### config.mk
export PLATFORM = ihp-sg13g2
export DESIGN_NAME = done_indicator_flat
export DESIGN_NICKNAME = d
export VERILOG_FILES = /design/src/rtl/done_indicator_if.sv /design/src/rtl/done_indicator.sv /design/src/flat_wrapper.sv
export SDC_FILE = /design/constraint.sdc
export NUM_CORES = 1
export LEC_CHECK = 0
export BUFFER_PORTS_ARGS = -buffer_cell sg13g2_buf_2
export CAP_MARGIN = 20
export CORE_MARGIN = 24
export CORE_UTILIZATION = 52
export DETAILED_ROUTE_END_ITERATION = 8
export PLACE_DENSITY = 0.82
export SYNTH_ARGS = -nofsm -noshare
export SYNTH_HDL_FRONTEND = slang
export SYNTH_SLANG_ARGS = --single-unit
export TNS_END_PERCENT = 5
### constraint.sdc
create_clock -name clk -period 3.1 [get_ports clk]
set_input_delay 0.62 -clock clk [delete_from_list [all_inputs] [get_ports clk]]
set_output_delay 0.62 -clock clk [all_outputs]
set_load 0.05 [all_outputs]
### src/rtl/done_indicator_if.sv
// rtl/done_indicator_if.sv - done_indicator status bus: completion/clear inputs, verdict and LED outputs.
interface done_indicator_if #(
  parameter int CNT_W = 32
);
  logic             done_in;
  logic             clear;
  logic [3:0]       led;
  logic [1:0]       state;
  logic             pass;
  logic             fail;
  logic [CNT_W-1:0] cycles;

  // Driven side: the environment that raises done_in/clear and watches the verdict.
  modport master (
    output done_in,
    output clear,
    input  led,
    input  state,
    input  pass,
    input  fail,
    input  cycles
  );

  // Design side: the verdict logic itself.
  modport slave (
    input  done_in,
    input  clear,
    output led,
    output state,
    output pass,
    output fail,
    output cycles
  );
endinterface

### src/rtl/done_indicator.sv
// rtl/done_indicator.sv - RUN/PASS/FAIL completion verdict with cycle counter and LED heartbeat.
module done_indicator #(
  parameter int BLINK_HALF     = 50_000_000,
  parameter int TIMEOUT_CYCLES = 100_000_000,
  parameter int CNT_W          = 32
) (
  input  logic             clk,
  input  logic             reset_n,
  done_indicator_if.slave  bus
);

  localparam int HB_W = (BLINK_HALF > 1) ? $clog2(BLINK_HALF) : 1;

  localparam logic [CNT_W-1:0] TIMEOUT_LAST = CNT_W'(TIMEOUT_CYCLES - 1);
  localparam logic [HB_W-1:0]  HB_LAST      = HB_W'(BLINK_HALF - 1);

  typedef enum logic [1:0] {
    ST_RUN  = 2'b00,
    ST_PASS = 2'b01,
    ST_FAIL = 2'b10
  } state_t;

  state_t           state_q, state_d;
  logic [CNT_W-1:0] cycles_q, cycles_d;
  logic [HB_W-1:0]  hb_q, hb_d;
  logic             phase_q, phase_d;
  logic [3:0]       led_q, led_d;
  logic             sync1_q, done_s;

  // done_in comes from another clock domain; clear deliberately leaves these flops alone
  // so a level held across clear is seen immediately afterwards.
  always_ff @(posedge clk or negedge reset_n) begin
    if (!reset_n) begin
      sync1_q <= 1'b0;
      done_s  <= 1'b0;
    end else begin
      sync1_q <= bus.done_in;
      done_s  <= sync1_q;
    end
  end

  always_ff @(posedge clk or negedge reset_n) begin
    if (!reset_n) begin
      state_q  <= ST_RUN;
      cycles_q <= '0;
      hb_q     <= '0;
      phase_q  <= 1'b0;
      led_q    <= 4'b0000;
    end else begin
      state_q  <= state_d;
      cycles_q <= cycles_d;
      hb_q     <= hb_d;
      phase_q  <= phase_d;
      led_q    <= led_d;
    end
  end

  always_comb begin
    state_d  = state_q;
    cycles_d = cycles_q;
    hb_d     = hb_q;
    phase_d  = phase_q;
    led_d    = 4'b0000;

    if (bus.clear) begin
      state_d = ST_RUN;
    end else begin
      unique case (state_q)
        ST_RUN: begin
          if (done_s)
            state_d = ST_PASS;
          else if (cycles_q == TIMEOUT_LAST)
            state_d = ST_FAIL;
        end
        ST_PASS: state_d = ST_PASS;
        ST_FAIL: state_d = ST_FAIL;
        default: state_d = ST_RUN;
      endcase
    end

    // Count only on edges that stay in RUN, so the value is frozen on the exit edge.
    if (bus.clear) begin
      cycles_d = '0;
    end else if (state_q == ST_RUN && state_d == ST_RUN && cycles_q != '1) begin
      cycles_d = cycles_q + 1'b1;
    end

    if (bus.clear) begin
      hb_d    = '0;
      phase_d = 1'b0;
    end else if (hb_q == HB_LAST) begin
      hb_d    = '0;
      phase_d = ~phase_q;
    end else begin
      hb_d    = hb_q + 1'b1;
    end

    unique case (state_q)
      ST_RUN:  led_d = {3'b000, phase_q};
      ST_PASS: led_d = 4'b1111;
      ST_FAIL: led_d = phase_q ? 4'b1010 : 4'b0101;
      default: led_d = 4'b0000;
    endcase
  end

  assign bus.state  = state_q;
  assign bus.pass   = (state_q == ST_PASS);
  assign bus.fail   = (state_q == ST_FAIL);
  assign bus.cycles = cycles_q;
  assign bus.led    = led_q;

endmodule

### src/flat_wrapper.sv
// flat-port wrapper written by rule: the top's interface ports become plain ports
module done_indicator_flat 
#(
  parameter int BLINK_HALF     = 50_000_000,
  parameter int TIMEOUT_CYCLES = 100_000_000,
  parameter int CNT_W          = 32
)
  (clk, reset_n, bus_done_in, bus_clear, bus_led, bus_state, bus_pass, bus_fail, bus_cycles);
  done_indicator_if #(.CNT_W(CNT_W)) bus_i ();
  input  logic clk;
  input  logic reset_n;
  input wire logic [$bits(bus_i.done_in)-1:0] bus_done_in;
  input wire logic [$bits(bus_i.clear)-1:0] bus_clear;
  output wire logic [$bits(bus_i.led)-1:0] bus_led;
  output wire logic [$bits(bus_i.state)-1:0] bus_state;
  output wire logic [$bits(bus_i.pass)-1:0] bus_pass;
  output wire logic [$bits(bus_i.fail)-1:0] bus_fail;
  output wire logic [$bits(bus_i.cycles)-1:0] bus_cycles;
  assign bus_i.done_in = bus_done_in;
  assign bus_i.clear = bus_clear;
  assign bus_led = bus_i.led;
  assign bus_state = bus_i.state;
  assign bus_pass = bus_i.pass;
  assign bus_fail = bus_i.fail;
  assign bus_cycles = bus_i.cycles;
  done_indicator #(.BLINK_HALF(BLINK_HALF), .TIMEOUT_CYCLES(TIMEOUT_CYCLES), .CNT_W(CNT_W)) u_core (.clk(clk), .reset_n(reset_n), .bus(bus_i));
endmodule
# Yosys cells after proc, flatten, opt, wreduce, memory -nomap -nowiden
# Cells that the tools add are included.
[classes]
n_addsub = 2
n_eq_ne = 5
muxes = 12
bitwise_logic = 1
reduce_logical = 6
[op_table]
columns = ["cell", "count"]
rows = [
  ["two-way mux 32 bit", 2],
  ["two-way mux 26 bit", 2],
  ["adder 32 x 1 -> 32 bit (second input constant)", 1],
  ["== test 32 x 27 -> 1 bit (second input constant)", 1],
  ["inequality test 32 bit (second input constant)", 1],
  ["adder 26 x 1 -> 26 bit (second input constant)", 1],
  ["== test 26 bit (second input constant)", 1],
  ["case mux 4 bit (3 select lines)", 1],
  ["two-way mux 2 bit", 3],
  ["case mux 2 bit (3 select lines)", 1],
  ["logical NOT 2 bit", 2],
  ["two-way mux 4 bit", 1],
  ["nonzero test 2 bit", 2],
  ["== test 2 x 1 -> 1 bit (second input constant)", 1],
  ["== test 2 bit (second input constant)", 1],
  ["logical AND 1 bit", 2],
  ["two-way mux 1 bit", 2],
  ["inverter 1 bit", 1],
]
[totals]
ff_bits = 67
inputBits = 4
output_inout_bits = 40
elab_cells = 33

# Depth between registers and ports, before layout
[logic_depth]
word_depth = 10
ltp_mapped = 8
mapped_depth_nobuf = 6

# Least setup slack after synthesis
# No wires, ideal clock.
[synth_path]
path_kind = "register -> register"
start = "register u_core.cycles_q[0] (netlist: u_core.bus.cycles[0])"
end = "register u_core.cycles_q[29] (netlist: u_core.bus.cycles[29])"
setup_time_ns = 0.122
t_arrival_ns = 1.491
t_required_ns = 2.978
slack_ns = 1.487
path_stages_with_launch = 8
path_buffers = 1
period_less_slack_ns = 1.613
path_cell_list = "dfrbpq_1 nand4_1 nor2_2 and4_1 buf_1 nand2_1 nor4_1 mux2_1"
[synth_between]
elab_chain_cells = 9
elab_cells_between_ends = 13
classes_between = "add/sub (1); eq/ne (2); mux (6); reduce/logical (4)"
[synth_rtl]
columns = ["element", "line", "text"]
rows = [
  ["start: declaration", "done_indicator.sv:24", "logic [CNT_W-1:0] cycles_q, cycles_d;"],
  ["start signal: assignment", "done_indicator.sv:51", "cycles_q <= cycles_d;"],
  ["== test 32 x 27 -> 1 bit", "done_indicator.sv:72", "else if (cycles_q == TIMEOUT_LAST)"],
  ["two-way mux 2 bit", "done_indicator.sv:72", ""],
  ["two-way mux 2 bit", "done_indicator.sv:70", "if (done_s)"],
  ["case mux 2 bit (3 select lines)", "done_indicator.sv:68", "unique case (state_q)"],
  ["two-way mux 2 bit", "done_indicator.sv:65", "if (bus.clear) begin"],
  ["logical NOT 2 bit", "done_indicator.sv:84", "end else if (state_q == ST_RUN && state_d == ST_RUN && cycles_q != '1) begin"],
  ["logical AND 1 bit (2 in a row)", "done_indicator.sv:84", ""],
  ["nonzero test 2 bit (no line)", "--", ""],
]
# Several ways; a longest one is shown, not always the timed one. The select of a mux whose other input is x is not followed.
# A chain may end at the register's enable or synchronous reset.

# Worst setup path in the final report
[layout_path]
start = "register u_core.cycles_q[25] (netlist: u_core.bus.cycles[25])"
end = "register u_core.cycles_q[0] (netlist: u_core.bus.cycles[0])"
[layout_between]
elab_chain_cells = 9
elab_cells_between_ends = 10
classes_between = "eq/ne (2); mux (4); reduce/logical (4)"
[layout_rtl]
columns = ["element", "line"]
rows = [
  ["== test 32 x 27 -> 1 bit", "done_indicator.sv:72"],
  ["two-way mux 2 bit", "done_indicator.sv:72"],
  ["two-way mux 2 bit", "done_indicator.sv:70"],
  ["case mux 2 bit (3 select lines)", "done_indicator.sv:68"],
  ["two-way mux 2 bit", "done_indicator.sv:65"],
  ["logical NOT 2 bit", "done_indicator.sv:84"],
  ["logical AND 1 bit", "done_indicator.sv:84"],
  ["logical AND 1 bit *", "done_indicator.sv:84"],
  ["nonzero test 2 bit (no line) *", "--"],
]
# Every way passes the cells marked *; elsewhere a longest branch is shown, timed or not.

==> impl_metrics.toml <==
[timing]
finalSetupTns_ns = 0
fmax_mhz = 502.1
drv_slew = 0
finalSetupViolCount = 0
final_hold_viol_count = 0
rsz0062_at_grt = "false"
post-route-period-util = 0.6424
worst_pin_slew_ns = 0.4017
hold_slack_ns = 0.1928
min_period_ns = 1.992
drv_fanout = 1
slew_headroom = 0.8398
fin_skew_ns = 0.004083

[grt]
antenna_found_initial = 0
track_usage = 0.06548
grt_remaining_overflow = 0
grt_max_degree = 17
grt_pass1_vias = 3015
grt_pass1_wl_um = 19310

[logic_synthesis]
synth_warnings = 1
syn_nets = 392
syn_inst = 388
synth_ff_type = "dfrbpq_1"
ys_seq_elements = 66
synthesis.area_um2 = 6385
synth_top_area_share = 0.5064
yosysTopAreaCell = "dfrbpq_1"
synthTopCellsByArea = "dfrbpq_1 (51%), nor2_1 (6.0%), xnor2_1 (4.3%), nand4_1 (3.9%), o21ai_1 (3.1%)"
synth.cells.most_frequent = "dfrbpq_1 (66), nor2_1 (53), nand2_1 (26), nand4_1 (23), o21ai_1 (22)"
ys_seq_area_frac = 0.5064
yosysUniqueCellTypes = 30
yosysMostFrequentCell = "dfrbpq_1"
postSynthAreaPerCell_um2 = 16.46

[routing]
drc_errors = 0
wl_per_cell_um = 25.29
viasPerCell = 6.536
via_count = 3085
drtIter0Drc = 215
drtAntennaViolNets = 0
wl_um = 11940
first_pass_iters = 5

[outcome]
status = "finished, violations left"
violations = "max-fanout violations"

[floorplan]
floorplan.die_area_um2 = 25220
core_area_um2 = 11680
rows = 28
initial_core_util = 0.5464
io_pins = 44
n_tap_cell = 0
fp.dieH_um = 158.8
fp.dieW_um = 158.8

[finish]
final_nets = 464
final_core_utilization = 0.6255
diodes = 0
n_fill_cell = 609
area_growth_pct = 14.46
drive_above_1_share = 0.1398
fin_area_um2 = 7308

[clock_tree]
cts-buffers-inserted = 17
cts_max_path_buffers = 2
clk_pin_slew_ns = 0.03
clk_latency_ns = 0.33
cts_hold_buf = 0
cts.sinks = 66
cts_max_level = 4
cts_tree = "done"
ctsResizeCount = 0
post-cts-setup-buffers = 0
clockRootBuffer = "buf_4"

[placement]
routabilityCongestion = 0.5166
io_buffers = 43
placed_cell_area_um2 = 6840
hpwl_um = 8998

[worst_setup_path]
cp-start-kind = "flop"
critPathRequiredTime_ns = 3.31
ff2ff_setup_slack_ns = 1.11
rr_endpoint = "u_core.bus.cycles[0]"
worstPathArrival_ns = 2.20
rr_startpoint = "u_core.bus.cycles[25]"
cp_max_fo = 8
worstSetupEndpointType = "flop"
path_class = "reg2reg"
rr_worst_depth = 9

[power]
ir_worst_vdd_uv = 2652
pwr-share-comb = 0.034
p_seq_frac = 0.621
switchingPower_uw = 299.4
swShare = 0.1594
clock_power_share = 0.346
p_leak_nw = 307.5
cell_internal_pwr_mw = 1.578
powerDensity_nw_per_um2 = 257.0
p_total_mw = 1.878

[hold_path]
hold_depth = 0
hold_class = "reg2reg"
min_to = "u_core.done_s"
hold_path.startpoint = "u_core.sync1_q"

[flow_run]
cap_violations = 0
worst max-delay path: stages (launching register included):
cell and delay (ns):
dfrbpq_1 0.25, nor4_1 0.30, nand4_1 0.19, nor2_1 0.14, a21o_1 0.23, buf_1 0.20
buf_1 0.19, buf_1 0.18, nand3b_1 0.11, a21oi_1 0.08
layer usage:
metal,vias to the layer above,part of all wire,GRT usage,wire [µm]
Metal1,1571,-,-,-
Metal2,1397,0.53,0.1723,6339
Metal5,-,0.00075,0,9
Metal4,3,0.038,0.001050,455
Metal3,114,0.43,0.09710,5133
worst max path at each step:
stage	start	slack (ns)	end
2_1_floorplan	u_core.bus.cycles[0]	1.49	u_core.bus.cycles[29]
3_3_place_gp	bus_clear	1.23	u_core.bus.cycles[5]
3_5_place_dp	u_core.bus.cycles[25]	1.16	u_core.bus.cycles[0]
4_1_cts	u_core.bus.cycles[25]	1.15	u_core.bus.cycles[0]
5_1_grt	u_core.bus.cycles[25]	0.96	u_core.bus.cycles[0]
6_report	u_core.bus.cycles[25]	1.11	u_core.bus.cycles[0]
logic make-up after synthesis:
| group | Yosys count | share of synthesized area |
|---|---|---|
| AO/OA/AOI/OAI | 45 | 0.06564 |
| XOR/XNOR | 26 | 0.05911 |
| buffers and inverters | 39 | 0.04092 |
| flip-flops | 66 | 0.5064 |
| multiplexers | 10 | 0.02842 |
| AND/OR/NAND/NOR | 202 | 0.2995 |
layout make-up:
| type | count | area, µm² | area share |
|---|---|---|---|
| clock inverter | 14 | 76.20 | 0.01043 |
| timing repair buffer | 75 | 624.2 | 0.08540 |
| sequential | 66 | 3233 | 0.4424 |
| clock buffer | 17 | 391.9 | 0.05362 |
| inverter | 17 | 92.53 | 0.01266 |
| multi-input combinational | 283 | 2890 | 0.3955 |
through the flow:
stage / setup slack (ns) / std cells
final: 1.108 / 472
after floorplan: 1.487 / 388
after global routing: 0.9564 / 472
after global placement: 1.233 / 441
after detailed placement: 1.157 / 441
after CTS: 1.151 / 472
cells in the final DEF (no fill, tap or decap), types with 7 or more instances in the layout:
master | Yosys | routed
xnor2_1 | 19 | 19
nor4_1 | 17 | 17
inv_1 | 17 | 31
nor2_1 | 53 | 53
buf_2 | 1 | 44
buf_1 | 20 | 31
buf_8 | 0 | 16
nor2b_1 | 12 | 12
a21oi_1 | 20 | 20
nor3_1 | 10 | 10
nand4_1 | 23 | 23
o21ai_1 | 22 | 22
mux2_1 | 10 | 10
nand2_1 | 26 | 26
xor2_1 | 7 | 7
or3_1 | 14 | 14
or4_1 | 9 | 9
dfrbpq_1 | 66 | 66
nand3_1 | 17 | 17
state kept, by name (all words and copies together) (netlist names):
| register | flops |
|---|---|
| u_core.hb_q | 26 |
| u_core.done_s | 1 |
| u_core.bus.state | 2 |
| u_core.phase_q | 1 |
| u_core.sync1_q | 1 |
| u_core.bus.cycles | 32 |
| u_core.bus.led | 3 |
power by group through the flow:
| stage | sequential, mW | clock, mW | combinational [mW] |
|---|---|---|---|
| finish | 1.17 | 0.649 | 0.0633 |
| global route | 1.17 | 0.700 | 0.0696 |
| CTS | 1.17 | 0.664 | 0.0638 |
| detailed placement | 1.18 | 0 | 0.0638 |
| global placement | 1.18 | 0 | 0.0615 |
| floorplan | 1.19 | 0 | 0.0266 |
Note: power is estimated with default switching activity, not from simulation.
